**config.mk**
```make
export PLATFORM = ihp-sg13g2
export DESIGN_NAME = leitor_teclado
export DESIGN_NICKNAME = d
export VERILOG_FILES = /design/src/rtl/leitor_teclado.sv
export SDC_FILE = /design/constraint.sdc
export NUM_CORES = 1
export LEC_CHECK = 0
export BUFFER_PORTS_ARGS = -buffer_cell sg13g2_buf_2
export CAP_MARGIN = 20
export CORE_UTILIZATION = 45
export CTS_CLUSTER_SIZE = 5
export DETAILED_ROUTE_END_ITERATION = 6
export GPL_TIMING_DRIVEN = 0
export PLACE_DENSITY = 0.74
export SYNTH_ARGS = -nofsm -noshare
export SYNTH_HDL_FRONTEND = slang
export SYNTH_SLANG_ARGS = --single-unit
```
**constraint.sdc**
```tcl
create_clock -name Clk -period 1.9 [get_ports Clk]
set_input_delay 0.19 -clock Clk [delete_from_list [all_inputs] [get_ports Clk]]
set_output_delay 0.19 -clock Clk [all_outputs]
set_load 0.05 [all_outputs]
```
**src/rtl/leitor_teclado.sv**
```systemverilog
// 4x4 active-low key-matrix scanner with frame debounce; optional auto-repeat under LEITOR_REPETE_EN.
// Latency: Valida rises 1 cycle after the DEB-th matching frame close; frame = 4*DIV cycles.
// Backpressure: valid/ack handshake; an event arriving while Valida is pending and un-acked is dropped and sets sticky Estouro.
module leitor_teclado #(
    parameter int DIV = 1000,
    parameter int DEB = 3,
    parameter int REP = 32
) (
    input  logic       Clk,
    input  logic       Rst,
    input  logic [3:0] Lin,
    output logic [3:0] Col,
    output logic [3:0] Tecla,
    output logic       Valida,
    input  logic       Ack,
    output logic       Estouro
);

    localparam int PW = (DIV > 1) ? $clog2(DIV) : 1;

    typedef enum logic [1:0] {IDLE, CONF, HELD, REL} estado_t;

    logic [PW-1:0] presc;
    logic [1:0]    col_idx;
    logic [3:0]    sync1, sync2;
    logic [1:0]    acc_n;
    logic [3:0]    acc_code;
    logic          tick, fecha;

    logic [3:0] rows_low;
    logic [2:0] n_col, n_sum;
    logic [1:0] row_enc, frame_n;
    logic [3:0] frame_code;
    logic       f_none, f_single, hit, conf_done, rep_fire;

    estado_t    st, st_nxt;
    logic [3:0] cnt, cnt_nxt, cand, cand_nxt;
    logic       evt;
    logic [3:0] evt_code;

    assign tick  = (presc == PW'(DIV - 1));
    assign fecha = tick && (col_idx == 2'd3);
    assign Col   = ~(4'b0001 << col_idx);

    always_ff @(posedge Clk) begin
        if (Rst) begin
            presc    <= '0;
            col_idx  <= '0;
            sync1    <= 4'hF;
            sync2    <= 4'hF;
            acc_n    <= '0;
            acc_code <= '0;
        end else begin
            sync1 <= Lin;
            sync2 <= sync1;
            if (tick) begin
                presc   <= '0;
                col_idx <= col_idx + 2'd1;
                if (col_idx == 2'd3) begin
                    acc_n    <= '0;
                    acc_code <= '0;
                end else begin
                    acc_n    <= frame_n;
                    acc_code <= frame_code;
                end
            end else begin
                presc <= presc + PW'(1);
            end
        end
    end

    // Frame classification: low-row count saturates at 2 (anything >1 is MULTI).
    always_comb begin
        rows_low = ~sync2;
        n_col    = 3'(rows_low[0]) + 3'(rows_low[1]) + 3'(rows_low[2]) + 3'(rows_low[3]);
        row_enc  = 2'd0;
        for (int r = 3; r >= 0; r--) begin
            if (rows_low[r]) row_enc = 2'(r);
        end
        n_sum      = {1'b0, acc_n} + n_col;
        frame_n    = (n_sum >= 3'd2) ? 2'd2 : n_sum[1:0];
        frame_code = (n_col == 3'd1) ? {col_idx, row_enc} : acc_code;
    end

    assign f_none    = (frame_n == 2'd0);
    assign f_single  = (frame_n == 2'd1);
    assign hit       = f_single && (frame_code == cand);
    assign conf_done = ((cnt + 4'd1) == 4'(DEB));

`ifdef LEITOR_REPETE_EN
    localparam int RW = $clog2(REP + 1);
    logic [RW-1:0] rep_cnt;

    assign rep_fire = (st == HELD) && hit && (({1'b0, rep_cnt} + (RW+1)'(1)) == (RW+1)'(REP));

    // Cleared on any non-matching frame and whenever not already in HELD.
    always_ff @(posedge Clk) begin
        if (Rst) begin
            rep_cnt <= '0;
        end else if (fecha) begin
            if ((st == HELD) && hit)
                rep_cnt <= rep_fire ? '0 : rep_cnt + RW'(1);
            else
                rep_cnt <= '0;
        end
    end
`else
    assign rep_fire = 1'b0;
`endif

    always_ff @(posedge Clk) begin
        if (Rst) begin
            st   <= IDLE;
            cnt  <= '0;
            cand <= '0;
        end else begin
            st   <= st_nxt;
            cnt  <= cnt_nxt;
            cand <= cand_nxt;
        end
    end

    always_comb begin
        st_nxt   = st;
        cnt_nxt  = cnt;
        cand_nxt = cand;
        if (fecha) begin
            case (st)
                IDLE: begin
                    if (f_single) begin
                        cand_nxt = frame_code;
                        cnt_nxt  = 4'd1;
                        st_nxt   = (DEB == 1) ? HELD : CONF;
                    end
                end
                CONF: begin
                    if (hit) begin
                        cnt_nxt = cnt + 4'd1;
                        if (conf_done) st_nxt = HELD;
                    end else if (f_single) begin
                        cand_nxt = frame_code;
                        cnt_nxt  = 4'd1;
                    end else begin
                        st_nxt = IDLE;
                    end
                end
                HELD: begin
                    if (f_none) begin
                        cnt_nxt = 4'd1;
                        st_nxt  = (DEB == 1) ? IDLE : REL;
                    end
                end
                REL: begin
                    if (f_none) begin
                        cnt_nxt = cnt + 4'd1;
                        if (conf_done) st_nxt = IDLE;
                    end else begin
                        st_nxt = HELD;
                    end
                end
                default: st_nxt = IDLE;
            endcase
        end
    end

    always_comb begin
        evt      = 1'b0;
        evt_code = cand;
        if (fecha) begin
            case (st)
                IDLE: begin
                    if (f_single && (DEB == 1)) begin
                        evt      = 1'b1;
                        evt_code = frame_code;
                    end
                end
                CONF:    evt = hit && conf_done;
                HELD:    evt = rep_fire;
                default: evt = 1'b0;
            endcase
        end
    end

    // An accepting Ack in the same cycle frees the slot for the new event.
    always_ff @(posedge Clk) begin
        if (Rst) begin
            Tecla   <= 4'h0;
            Valida  <= 1'b0;
            Estouro <= 1'b0;
        end else if (evt) begin
            if (!Valida || Ack) begin
                Tecla  <= evt_code;
                Valida <= 1'b1;
            end else begin
                Estouro <= 1'b1;
            end
        end else if (Valida && Ack) begin
            Valida <= 1'b0;
        end
    end

endmodule

```
==> flow_results.xml, run 1 <==
<?xml version="1.0" encoding="UTF-8"?>
<metrics>
  <group name="clock_network">
    <metric name="cts_buffers" unit="">9</metric>
    <metric name="clock_tree.buffer_depth" unit="">2</metric>
    <metric name="clk_pin_slew_worst_setup_hold_paths" unit="ns">0.04</metric>
    <metric name="cts_tree" unit="">built</metric>
    <metric name="cts_sinks" unit="">42</metric>
    <metric name="postCtsHoldBufs" unit="">0</metric>
    <metric name="cts-root-buf" unit="">buf_4</metric>
    <metric name="clock_latency" unit="ns">0.23</metric>
    <metric name="cts_max_level" unit="">3</metric>
  </group>
  <group name="sta">
    <metric name="fmaxAchievable" unit="MHz">566</metric>
    <metric name="setup-violations-final" unit="">0</metric>
    <metric name="finalMaxSlewViolations" unit="">0</metric>
    <metric name="fin_worst_skew" unit="ns">0.00463</metric>
    <metric name="finalHoldViolCount" unit="">0</metric>
    <metric name="fin_tns_setup" unit="ns">0</metric>
    <metric name="drv_fanout" unit="">0</metric>
    <metric name="worst_setup_margin" unit="ns">0.134</metric>
    <metric name="timing.slew.headroom" unit="%">89.5</metric>
    <metric name="holdWs" unit="ns">0.126</metric>
    <metric name="grt_setup_unrepaired" unit="">true</metric>
    <metric name="worst-slew-pin-transition" unit="ns">0.263</metric>
    <metric name="layout_min_cycle_time" unit="ns">1.77</metric>
    <metric name="final.period_utilization" unit="%">93.0</metric>
  </group>
  <group name="die">
    <metric name="design.core.area" unit="sq um">9070</metric>
    <metric name="die_area" unit="sq um">17300</metric>
    <metric name="design.portCount" unit="">17</metric>
    <metric name="initial_utilization" unit="%">46.1</metric>
    <metric name="die_width" unit="um">131</metric>
    <metric name="chipHeight" unit="um">131</metric>
    <metric name="num_tap_cells" unit="">0</metric>
    <metric name="rows" unit="">25</metric>
  </group>
  <group name="route">
    <metric name="drc" unit="">0</metric>
    <metric name="first_iter_violations" unit="">133</metric>
    <metric name="avgRoutedWirePerCell" unit="um">18.6</metric>
    <metric name="postRouteAntennaNets" unit="">0</metric>
    <metric name="drt_pass_1_iters" unit="">4</metric>
    <metric name="route.detailed.vias_per_inst" unit="">5.47</metric>
    <metric name="routed-via-count" unit="">1887</metric>
    <metric name="routed_wl" unit="um">6410</metric>
  </group>
  <group name="grt">
    <metric name="remaining_global_route_overflow" unit="">0</metric>
    <metric name="first_global_vias" unit="">1927</metric>
    <metric name="wire_length_of_the_first_global_routing_pass" unit="um">10900</metric>
    <metric name="grt_antenna_before_repair" unit="">0</metric>
    <metric name="track_usage" unit="%">5.49</metric>
    <metric name="pin_count_of_the_biggest_net_entering_global_routing" unit="">9</metric>
  </group>
  <group name="setup_path">
    <metric name="timing.critical_path.fanout_max" unit="">8</metric>
    <metric name="r2r_cells" unit="">10</metric>
    <metric name="r2r_slack" unit="ns">0.13</metric>
    <metric name="timing.rr.end" unit="">Tecla[3]$_SDFFE_PP0P_</metric>
    <metric name="worst_ep_arrival_time" unit="ns">1.88</metric>
    <metric name="crit_path_start_kind" unit="">flop</metric>
    <metric name="worst_r2r_startpoint" unit="">sync2[2]$_SDFF_PP1_</metric>
    <metric name="path_class" unit="">reg2reg</metric>
    <metric name="worst-endpoint-required" unit="ns">2.01</metric>
    <metric name="type_of_destination_of_the_critical_path" unit="">flop</metric>
  </group>
  <group name="pwr">
    <metric name="p_clk_share" unit="%">22.7</metric>
    <metric name="power.switching" unit="uW">263</metric>
    <metric name="p_per_area" unit="nW/um^2">340</metric>
    <metric name="power.sequential.fraction" unit="%">71.1</metric>
    <metric name="p_leak" unit="uW">0.279</metric>
    <metric name="share_comb_of_total_power" unit="%">6.2</metric>
    <metric name="swShare" unit="%">15.6</metric>
    <metric name="design_power_total" unit="uW">1680</metric>
    <metric name="power_report.internal_total" unit="uW">1420</metric>
    <metric name="peakVddDrop" unit="mV">3.39</metric>
  </group>
  <group name="worst_hold_path">
    <metric name="hold_path_origin" unit="">Lin[2]</metric>
    <metric name="worst_hold_path_type" unit="">in2reg</metric>
    <metric name="hold-path-cell-count" unit="">2</metric>
    <metric name="hold_end" unit="">sync1[2]$_SDFF_PP1_</metric>
  </group>
  <group name="cells_and_area">
    <metric name="antenna_cells_inserted" unit="">0</metric>
    <metric name="drive_above_1_share" unit="%">11.9</metric>
    <metric name="nFillCells" unit="">506</metric>
    <metric name="finalNonFillerCells" unit="">345</metric>
    <metric name="fin_nets" unit="">348</metric>
    <metric name="syn_to_final_growth" unit="%">18.3</metric>
  </group>
  <group name="placed_design">
    <metric name="gp_congestion" unit="">0.475</metric>
    <metric name="numPlacedInstances" unit="">325</metric>
    <metric name="placement.io_buffers" unit="">15</metric>
    <metric name="detailedPlace.worstSlack" unit="ns">-0.165</metric>
    <metric name="dp_hpwl" unit="um">4730</metric>
  </group>
  <group name="synth">
    <metric name="synthesis.instances" unit="">257</metric>
    <metric name="synth_area" unit="sq um">4180</metric>
    <metric name="synth.yosys.seq_area_share" unit="%">49.2</metric>
    <metric name="syn-mean-instance-area" unit="sq um">16.3</metric>
    <metric name="yosys_register_bits" unit="">42</metric>
    <metric name="yosysWarnings" unit="">1</metric>
    <metric name="synth-main-ff-cell" unit="">dfrbpq_1</metric>
    <metric name="netlist-cell-type-count" unit="">34</metric>
  </group>
  <group name="run_status">
    <metric name="outcome" unit="">finished clean</metric>
  </group>
  <group name="run">
    <metric name="cap_viol_max_count" unit="">0</metric>
  </group>
</metrics>
[cell usage after synthesis, drive strengths merged, types with 5 or more instances]
master | number | area share (%)
a21oi | 20 | 4.3
a221oi | 5 | 1.7
and2 | 6 | 1.3
buf | 13 | 3.3
dfrbpq | 42 | 49
inv | 13 | 1.7
mux2 | 8 | 3.5
nand2 | 14 | 2.4
nand2b | 8 | 1.7
nand3 | 9 | 2.0
nand4 | 6 | 1.6
nor2 | 29 | 5.1
nor2b | 9 | 2.0
nor3 | 14 | 3.4
nor4 | 6 | 1.6
o21ai | 12 | 2.6
or2 | 13 | 2.9
xnor2 | 9 | 3.1
xor2 | 7 | 2.4
[critical path, stage by stage (launching register included)]
cell	delay [ns]
dfrbpq_1	0.21
buf_2	0.10
buf_1	0.17
nor2_1	0.10
or3_2	0.20
o21ai_1	0.10
nand4_1	0.20
nor3_2	0.16
nand4_1	0.16
buf_4	0.13
mux2_1	0.13
[worst max path at each step]
stage	from	end	slack, ns	cells past startpoint
2_1_floorplan	sync2[0]$_SDFF_PP1_	Tecla[0]$_SDFFE_PP0P_	0.36	8
3_3_place_gp	sync2[0]$_SDFF_PP1_	Tecla[3]$_SDFFE_PP0P_	0.002	8
3_5_place_dp	sync2[0]$_SDFF_PP1_	Tecla[0]$_SDFFE_PP0P_	-0.17	9
4_1_cts	sync2[0]$_SDFF_PP1_	cnt[2]$_SDFFE_PP0P_	0.002	11
5_1_grt	sync2[2]$_SDFF_PP1_	cnt[2]$_SDFFE_PP0P_	-0.04	9
6_report	sync2[2]$_SDFF_PP1_	Tecla[3]$_SDFFE_PP0P_	0.13	10
[layout by cell type, fill, tap and decap left out, drive strengths merged]
cell type / Yosys / final
nand3: 9 / 9
nand2b: 8 / 8
xnor2: 9 / 9
nand3b: 2 / 2
nor2: 29 / 29
nand4: 6 / 6
xor2: 7 / 7
and4: 1 / 1
buf: 13 / 54
or3: 3 / 3
and3: 1 / 1
and2: 6 / 6
a21oi: 20 / 20
a21o: 2 / 2
dfrbpq: 42 / 42
or4: 2 / 2
or2: 13 / 13
mux2: 8 / 8
nand2: 14 / 14
a221oi: 5 / 5
o21ai: 12 / 12
nor4: 6 / 6
a22oi: 2 / 2
nor3: 14 / 14
inv: 13 / 19
nor2b: 9 / 9
tiehi: 1 / 42
[sequential cells by signal (all words and copies together) (netlist names), 2 cells and up]
name / count
sync1: 4
st: 2
sync2: 4
acc_code: 4
cnt: 4
cand: 4
presc: 10
acc_n: 2
col_idx: 2
Tecla: 4
[power by group through the flow]
| stage | sequential (uW) | combinational (uW) | clock [uW] |
|---|---|---|---|
| after CTS | 1200 | 96.1 | 401 |
| after global routing | 1190 | 117 | 431 |
| final | 1200 | 104 | 381 |
| after global placement | 1210 | 90.3 | 0 |
| after detailed placement | 1210 | 94.1 | 0 |
| after floorplan | 1210 | 73.4 | 0 |
[repair_timing]
action | in CTS | in global routing
gates resized for setup | 0 | 6
gates cloned | 0 | 0
endpoints found under the setup margin | 8 | 15
setup buffers | 3 | 2
pin swaps | 2 | 3
[per-layer routing]
metal	track usage [%]	vias to the layer above	wire length [um]
Metal1	-	1044	-
Metal2	14.2	811	3570
Metal3	8.28	32	2680
Metal4	0.219	0	152
Metal5	0	-	0
[through the flow]
step                cell area, sq um  utilization, %
global placement                4610            50.9
CTS                             4890            53.9
detailed placement              4700            51.8
floorplan                       4480               -
global route                    4940            54.5
finish                          4940            54.5
[cell type report]
class	instances	area, sq um	share of cell area (%)
clock buffer	9	131	2.64
clock inverter	6	32.7	0.661
buffer	13	136	2.75
multi-input combinational	188	1930	39.1
inverter	13	70.8	1.43
sequential	42	2060	41.6
timing repair buffer	32	278	5.61
tie	42	305	6.17
[kinds of logic after synthesis]
kind of cell	share of synthesized area, %
simple gates	26.8
flops	49.2
compound gates	9.81
buf+inv	4.95
xor+xnor	5.56
mux	3.47
other cells	0.174
No activity file was read; power rests on OpenSTA's default activity.
==> run 2: changes to the inputs <==
Settings changed: ABC_AREA set to 1.
==> run 2 against run 1 <==
  * Register-to-register slack improved by 0.09 ns
  * Maximum frequency up 5.5%
  * Synthesized cell count increased by 16%
  * Final area decreased by 2.9%
  * Critical path type unchanged
  * Via count is 0.69% lower
  * Sequential power about the same
  * Final cell count grew 7.5%
  * Power down 0.67%
  * Sequential share of layout area up 1.2 points
  * Critical path depth is 4 higher
  * Combinational power shrank 15%
  * Non-clock buffer count down 23
==> flow_results.xml, run 2 <==
<?xml version="1.0" encoding="UTF-8"?>
<metrics>
  <group name="sta">
    <metric name="final.period_utilization" unit="%">88.1</metric>
    <metric name="worst-slew-pin-transition" unit="ns">0.309</metric>
    <metric name="holdWs" unit="ns">0.119</metric>
    <metric name="fin_tns_setup" unit="ns">0</metric>
    <metric name="timing.slew.headroom" unit="%">87.7</metric>
    <metric name="layout_min_cycle_time" unit="ns">1.67</metric>
    <metric name="drv_fanout" unit="">0</metric>
    <metric name="fin_worst_skew" unit="ns">0.00810</metric>
    <metric name="finalHoldViolCount" unit="">0</metric>
    <metric name="fmaxAchievable" unit="MHz">597</metric>
    <metric name="grt_setup_unrepaired" unit="">false</metric>
    <metric name="setup-violations-final" unit="">0</metric>
    <metric name="finalMaxSlewViolations" unit="">0</metric>
  </group>
  <group name="route">
    <metric name="routed_wl" unit="um">6180</metric>
    <metric name="drc" unit="">0</metric>
    <metric name="routed-via-count" unit="">1874</metric>
    <metric name="postRouteAntennaNets" unit="">0</metric>
    <metric name="avgRoutedWirePerCell" unit="um">16.7</metric>
    <metric name="drt_pass_1_iters" unit="">4</metric>
    <metric name="route.detailed.vias_per_inst" unit="">5.05</metric>
    <metric name="first_iter_violations" unit="">67</metric>
  </group>
  <group name="grt">
    <metric name="wire_length_of_the_first_global_routing_pass" unit="um">9990</metric>
    <metric name="remaining_global_route_overflow" unit="">0</metric>
    <metric name="first_global_vias" unit="">1809</metric>
    <metric name="grt_antenna_before_repair" unit="">0</metric>
    <metric name="pin_count_of_the_biggest_net_entering_global_routing" unit="">9</metric>
    <metric name="track_usage" unit="%">5.20</metric>
  </group>
  <group name="die">
    <metric name="num_tap_cells" unit="">0</metric>
    <metric name="initial_utilization" unit="%">46.1</metric>
    <metric name="die_area" unit="sq um">17300</metric>
    <metric name="design.core.area" unit="sq um">9070</metric>
    <metric name="die_width" unit="um">131</metric>
    <metric name="chipHeight" unit="um">131</metric>
    <metric name="rows" unit="">25</metric>
    <metric name="design.portCount" unit="">17</metric>
  </group>
  <group name="synth">
    <metric name="ys_top_cells_by_count" unit="">nand2_1 (60), dfrbpq_1 (42), inv_1 (39)</metric>
    <metric name="post-synth-top-area-fraction" unit="%">49.2</metric>
    <metric name="synth_compound_gate_area_share" unit="%">5.85</metric>
    <metric name="synthesis.instances" unit="">297</metric>
    <metric name="yosys_register_bits" unit="">42</metric>
    <metric name="most_common_cell_in_the_netlist" unit="">nand2_1</metric>
    <metric name="synth.yosys.seq_area_share" unit="%">49.2</metric>
    <metric name="netlist-cell-type-count" unit="">26</metric>
    <metric name="synth_top_cell_by_area" unit="">dfrbpq_1</metric>
    <metric name="area_share_of_xor_xnor_cells_in_the_synthesized_design" unit="%">1.39</metric>
    <metric name="synth-main-ff-cell" unit="">dfrbpq_1</metric>
    <metric name="cells_taking_the_most_area_after_synthesis" unit="">dfrbpq_1 (49%), nand2_1 (10%), nor2_1 (5.6%), nand3_1 (5.4%), inv_1 (5.1%)</metric>
    <metric name="synth_area" unit="sq um">4180</metric>
    <metric name="yosysWarnings" unit="">1</metric>
    <metric name="share_of_synthesized_area_spent_on_multiplexers" unit="%">0</metric>
    <metric name="syn-mean-instance-area" unit="sq um">14.1</metric>
    <metric name="synthSimpleGateAreaFrac" unit="%">36.9</metric>
    <metric name="dominant_combinational_cell_family_by_area_after_synthesis" unit="">simple AND/OR/NAND/NOR gates</metric>
  </group>
  <group name="setup_path">
    <metric name="worst_r2r_startpoint" unit="">sync2[1]$_SDFF_PP1_</metric>
    <metric name="timing.critical_path.fanout_max" unit="">8</metric>
    <metric name="worst-endpoint-required" unit="ns">2.00</metric>
    <metric name="type_of_destination_of_the_critical_path" unit="">flop</metric>
    <metric name="timing.rr.end" unit="">cand[3]$_SDFFE_PP0P_</metric>
    <metric name="path_class" unit="">reg2reg</metric>
    <metric name="r2r_cells" unit="">14</metric>
    <metric name="crit_path_start_kind" unit="">flop</metric>
    <metric name="worst_ep_arrival_time" unit="ns">1.78</metric>
    <metric name="crit_start" unit="">sync2[1]$_SDFF_PP1_</metric>
    <metric name="r2r_slack" unit="ns">0.23</metric>
  </group>
  <group name="placed_design">
    <metric name="post_dp_cell_area" unit="sq um">4640</metric>
    <metric name="dp_hpwl" unit="um">4850</metric>
    <metric name="numPlacedInstances" unit="">356</metric>
    <metric name="placement.io_buffers" unit="">15</metric>
    <metric name="gp_congestion" unit="">0.445</metric>
  </group>
  <group name="cells_and_area">
    <metric name="most_common_cell_after_layout_fill_and_taps_aside" unit="">nand2_1</metric>
    <metric name="most-common-layout-cells" unit="">nand2_1 (60), inv_1 (45), dfrbpq_1 (42), tiehi (42), nor2_1 (32)</metric>
    <metric name="ff_latch_area" unit="sq um">2060</metric>
    <metric name="nFillCells" unit="">546</metric>
    <metric name="drive_above_1_share" unit="%">15.4</metric>
    <metric name="fin_nets" unit="">374</metric>
    <metric name="finalNonFillerCells" unit="">371</metric>
    <metric name="final_design_area_no_fill" unit="sq um">4800</metric>
    <metric name="top_register" unit="">presc</metric>
    <metric name="syn_to_final_growth" unit="%">14.8</metric>
    <metric name="antenna_cells_inserted" unit="">0</metric>
    <metric name="area_of_the_multi_input_gates" unit="sq um">1850</metric>
    <metric name="largest_register_ff_count" unit="">10</metric>
  </group>
  <group name="pwr">
    <metric name="p_per_area" unit="nW/um^2">348</metric>
    <metric name="p_leak" unit="uW">0.281</metric>
    <metric name="peakVddDrop" unit="mV">2.37</metric>
    <metric name="design_power_total" unit="uW">1670</metric>
  </group>
  <group name="run_status">
    <metric name="outcome" unit="">finished clean</metric>
  </group>
  <group name="clock_network">
    <metric name="clock_tree.buffer_depth" unit="">2</metric>
    <metric name="cts_max_level" unit="">3</metric>
    <metric name="cts_repair_resize_count" unit="">0</metric>
    <metric name="cts_tree" unit="">built</metric>
    <metric name="postCtsHoldBufs" unit="">0</metric>
    <metric name="postCtsSetupBuffers" unit="">0</metric>
    <metric name="clock_latency" unit="ns">0.23</metric>
    <metric name="cts_buffers" unit="">9</metric>
    <metric name="cts-root-buf" unit="">buf_4</metric>
    <metric name="cts_sinks" unit="">42</metric>
    <metric name="clk_pin_slew_worst_setup_hold_paths" unit="ns">0.04</metric>
  </group>
  <group name="worst_hold_path">
    <metric name="hold_path_origin" unit="">Lin[2]</metric>
    <metric name="hold_end" unit="">sync1[2]$_SDFF_PP1_</metric>
    <metric name="worst_hold_path_type" unit="">in2reg</metric>
    <metric name="hold-path-cell-count" unit="">2</metric>
  </group>
  <group name="run">
    <metric name="cap_viol_max_count" unit="">0</metric>
  </group>
</metrics>
run 2: cell count changes in the layout (fill, tap and decap cells not counted), sizes merged, moves of 7 or more:
| cell | change |
|---|---|
| buf | -23 |
| inv | +29 |
| nand3 | +16 |
| or2 | -12 |
| nor3 | +7 |
| nor2 | +8 |
| nand2 | +60 |
| mux2 | -8 |
run 2: logic make-up (layout without fill, tap and decap cells):
group | Yosys count | count (layout)
other | 1 | 42
AOI/OAI and AO/OA | 25 | 25
DFF | 42 | 42
and+or+nand+nor | 179 | 179
buffers and inverters | 46 | 79
xor gates and xnor gates | 4 | 4
run 2: metal layers:
layer	vias to the layer above	global-route usage, %	routed length [um]
Metal1	1075	-	-
Metal2	766	14.1	3610
Metal3	33	7.49	2380
Metal4	0	0.0820	184
Metal5	-	0	0
run 2: area by class of cell:
type / instances / area share (%)
Buffer: 4 / 0.756
Clock buffer: 9 / 2.72
Clock inverter: 6 / 0.680
Inverter: 42 / 4.95
Multi-Input combinational cell: 208 / 38.4
Sequential cell: 42 / 42.8
Tie cell: 42 / 6.35
Timing Repair Buffer: 18 / 3.29
run 2: through the flow:
step                utilization, %  setup WS [ns]
floorplan                        -          0.487
finish                        52.9          0.226
detailed placement            51.1          0.236
global placement              50.9          0.215
global route                  52.9         0.0336
CTS                           52.9          0.218
run 2: power breakdown:
part,total [uW],internal [uW],switching (uW)
Clock,389,183,205
Sequential,1190,1190,3.42
Combinational,88.5,28.2,60.3
Total,1670,1400,269
run 2: worst max-delay path: stages (launching register included):
cell,delay [ns]
dfrbpq_1,0.21
nand2_2,0.10
nand3_1,0.08
nand3_1,0.10
nand2_2,0.11
nand2_2,0.14
nand2_2,0.06
nand2_2,0.08
nand2b_1,0.05
nand2_1,0.05
nor2_1,0.08
nand3_1,0.20
nand2_2,0.12
nor2b_1,0.06
nor3_2,0.08
run 2: worst max path at each step:
stage                           endpoint  cells past startpoint  slack [ns]
CTS                 cand[3]$_SDFFE_PP0P_                     14        0.22
global route        cand[1]$_SDFFE_PP0P_                     13        0.03
finish              cand[3]$_SDFFE_PP0P_                     14        0.23
global placement    cand[2]$_SDFFE_PP0P_                     14        0.21
detailed placement  cand[2]$_SDFFE_PP0P_                     14        0.24
floorplan           cand[1]$_SDFFE_PP0P_                     14        0.49
==> run 3: changes to the inputs <==
Settings changed: PLACE_DENSITY 0.74 to 0.69.
Clock period 1.9 ns to 2.2 ns, I/O delays scaled along.
==> run 3 against run 2 <==
  * Sequential power decreased by 13%
  * Critical path depth decreased by 1
  * Sequential cell count unchanged
  * Final area unchanged
  * Global-route usage increased by 0.32 points
  * Critical path type unchanged
  * Critical endpoint unchanged
==> flow_results.xml, run 3 (synthesis gave the netlist of run 2 again) <==
<?xml version="1.0" encoding="UTF-8"?>
<metrics>
  <group name="setup_path">
    <metric name="worst_ep_arrival_time" unit="ns">1.86</metric>
    <metric name="worst-endpoint-required" unit="ns">2.31</metric>
    <metric name="crit_buf_inv" unit="">0</metric>
    <metric name="critical-path-top-cell-by-count" unit="">nand2_2</metric>
    <metric name="critical-path-slowest-cell" unit="">nand3_1</metric>
    <metric name="crit_path_start_kind" unit="">flop</metric>
    <metric name="timing.critical_path.fanout_max" unit="">8</metric>
    <metric name="timing.critical_path.slowest_cell_delay" unit="ns">0.23</metric>
    <metric name="type_of_destination_of_the_critical_path" unit="">flop</metric>
    <metric name="path_class" unit="">reg2reg</metric>
    <metric name="critical-path-top-delay-family" unit="">simple AND/OR/NAND/NOR gates</metric>
    <metric name="cells_traversed_along_the_worst_timing_path" unit="">nand2_2 &gt; nand3_1 &gt; nand3_1 &gt; nand2_2 &gt; nand2_2 &gt; nand2_2 &gt; nand2_2 &gt; xnor2_1 &gt; nor2_1 &gt; nand3_1 &gt; nand2_2 &gt; nor2b_1 &gt; nor3_2</metric>
  </group>
  <group name="clock_network">
    <metric name="postCtsSetupBuffers" unit="">0</metric>
    <metric name="cts-root-buf" unit="">buf_4</metric>
    <metric name="cts_repair_resize_count" unit="">0</metric>
    <metric name="clk_pin_slew_worst_setup_hold_paths" unit="ns">0.05</metric>
    <metric name="cts_buffers" unit="">9</metric>
    <metric name="postCtsHoldBufs" unit="">0</metric>
    <metric name="cts_tree" unit="">built</metric>
    <metric name="clock_latency" unit="ns">0.23</metric>
    <metric name="cts_sinks" unit="">42</metric>
    <metric name="cts_max_level" unit="">3</metric>
    <metric name="clock_tree.buffer_depth" unit="">2</metric>
  </group>
  <group name="grt">
    <metric name="track_usage" unit="%">5.52</metric>
    <metric name="pin_count_of_the_biggest_net_entering_global_routing" unit="">9</metric>
    <metric name="grt_antenna_before_repair" unit="">0</metric>
    <metric name="wire_length_of_the_first_global_routing_pass" unit="um">10800</metric>
    <metric name="remaining_global_route_overflow" unit="">0</metric>
    <metric name="first_global_vias" unit="">1894</metric>
  </group>
  <group name="route">
    <metric name="drc" unit="">0</metric>
    <metric name="routed_wl" unit="um">6380</metric>
    <metric name="route.detailed.vias_per_inst" unit="">5.18</metric>
    <metric name="postRouteAntennaNets" unit="">0</metric>
    <metric name="drt_pass_1_iters" unit="">4</metric>
    <metric name="first_iter_violations" unit="">120</metric>
    <metric name="avgRoutedWirePerCell" unit="um">17.2</metric>
    <metric name="routed-via-count" unit="">1922</metric>
  </group>
  <group name="sta">
    <metric name="finalHoldViolCount" unit="">0</metric>
    <metric name="layout_min_cycle_time" unit="ns">1.75</metric>
    <metric name="grt_setup_unrepaired" unit="">false</metric>
    <metric name="setup-violations-final" unit="">0</metric>
    <metric name="fin_tns_setup" unit="ns">0</metric>
    <metric name="finalMaxSlewViolations" unit="">0</metric>
    <metric name="fmaxAchievable" unit="MHz">570</metric>
    <metric name="drv_fanout" unit="">0</metric>
    <metric name="timing.slew.headroom" unit="%">86.9</metric>
    <metric name="fin_worst_skew" unit="ns">0.00764</metric>
    <metric name="final.period_utilization" unit="%">79.7</metric>
    <metric name="worst-slew-pin-transition" unit="ns">0.328</metric>
  </group>
  <group name="cells_and_area">
    <metric name="nFillCells" unit="">539</metric>
    <metric name="most-common-layout-cells" unit="">nand2_1 (60), inv_1 (45), dfrbpq_1 (42), tiehi (42), nor2_1 (32)</metric>
    <metric name="ff_latch_area" unit="sq um">2060</metric>
    <metric name="top_register" unit="">presc</metric>
    <metric name="fin_nets" unit="">374</metric>
    <metric name="drive_above_1_share" unit="%">15.4</metric>
    <metric name="most_common_cell_after_layout_fill_and_taps_aside" unit="">nand2_1</metric>
    <metric name="area_of_the_multi_input_gates" unit="sq um">1850</metric>
    <metric name="largest_register_ff_count" unit="">10</metric>
    <metric name="syn_to_final_growth" unit="%">14.8</metric>
    <metric name="antenna_cells_inserted" unit="">0</metric>
  </group>
  <group name="placed_design">
    <metric name="placement.io_buffers" unit="">15</metric>
    <metric name="dp_hpwl" unit="um">4980</metric>
    <metric name="gp_congestion" unit="">0.445</metric>
  </group>
  <group name="die">
    <metric name="design.portCount" unit="">17</metric>
    <metric name="num_tap_cells" unit="">0</metric>
    <metric name="die_width" unit="um">131</metric>
    <metric name="chipHeight" unit="um">131</metric>
    <metric name="initial_utilization" unit="%">46.1</metric>
    <metric name="rows" unit="">25</metric>
    <metric name="die_area" unit="sq um">17300</metric>
    <metric name="design.core.area" unit="sq um">9070</metric>
  </group>
  <group name="pwr">
    <metric name="design_power_total" unit="uW">1450</metric>
    <metric name="power.switching" unit="uW">236</metric>
    <metric name="power_report.internal_total" unit="uW">1210</metric>
    <metric name="p_leak" unit="uW">0.283</metric>
    <metric name="peakVddDrop" unit="mV">4.55</metric>
    <metric name="swShare" unit="%">16.3</metric>
    <metric name="power.sequential.fraction" unit="%">71.2</metric>
    <metric name="share_comb_of_total_power" unit="%">5.4</metric>
    <metric name="p_clk_share" unit="%">23.4</metric>
    <metric name="p_per_area" unit="nW/um^2">301</metric>
  </group>
  <group name="worst_hold_path">
    <metric name="worst_hold_path_type" unit="">in2reg</metric>
  </group>
  <group name="run_status">
    <metric name="outcome" unit="">finished clean</metric>
  </group>
  <group name="run">
    <metric name="cap_viol_max_count" unit="">0</metric>
  </group>
</metrics>
[run 3: cell counts in the layout (fill, tap and decap cells not counted)]
Identical to the previous run, type by type.
[run 3: power by group through the flow]
stage	clock network, uW	registers [uW]	logic, uW
2_1_floorplan	0	1040	57.9
3_3_place_gp	0	1040	73.6
3_5_place_dp	0	1040	75.7
4_1_cts	356	1030	76.3
5_1_grt	385	1030	88.1
6_report	339	1030	77.5
[run 3: area by class of cell]
type | instances | share of cell area [%]
multi-input cells | 208 | 38.4
inverters | 42 | 4.95
plain buffers | 4 | 0.756
clock inverters | 6 | 0.680
tie cells | 42 | 6.35
repair buffers | 18 | 3.29
flip-flops and latches | 42 | 42.8
clock buffers | 9 | 2.72
[run 3: final timing paths]
check / slack [ns] / from / depth (start not counted) / to
min: 0.15 / Lin[0] / 2 / sync1[0]$_SDFF_PP1_
max: 0.45 / sync2[1]$_SDFF_PP1_ / 13 / cand[3]$_SDFFE_PP0P_
min reg2reg: 0.26 / sync1[0]$_SDFF_PP1_ / 1 / sync2[0]$_SDFF_PP1_
max reg2reg: 0.45 / sync2[1]$_SDFF_PP1_ / 13 / cand[3]$_SDFFE_PP0P_
[run 3: stage by stage]
stage / setup slack (ns) / cell area, sq um / utilization, % / instances / hold WS (ns)
after floorplan: 0.787 / 4480 / - / 338 / 0.246
after global placement: 0.510 / 4620 / 50.9 / 353 / 0.255
after detailed placement: 0.489 / 4640 / 51.1 / 356 / 0.256
after CTS: 0.465 / 4800 / 52.9 / 371 / 0.132
after global routing: 0.291 / 4800 / 52.9 / 371 / 0.123
final: 0.446 / 4800 / 52.9 / 371 / 0.145
[run 3: metal layers]
metal | global-route usage [%] | vias to the layer above | wire [um]
Metal1 | - | 1075 | -
Metal2 | 15.1 | 814 | 3750
Metal3 | 7.95 | 33 | 2500
Metal4 | 0 | 0 | 133
Metal5 | 0 | - | 0
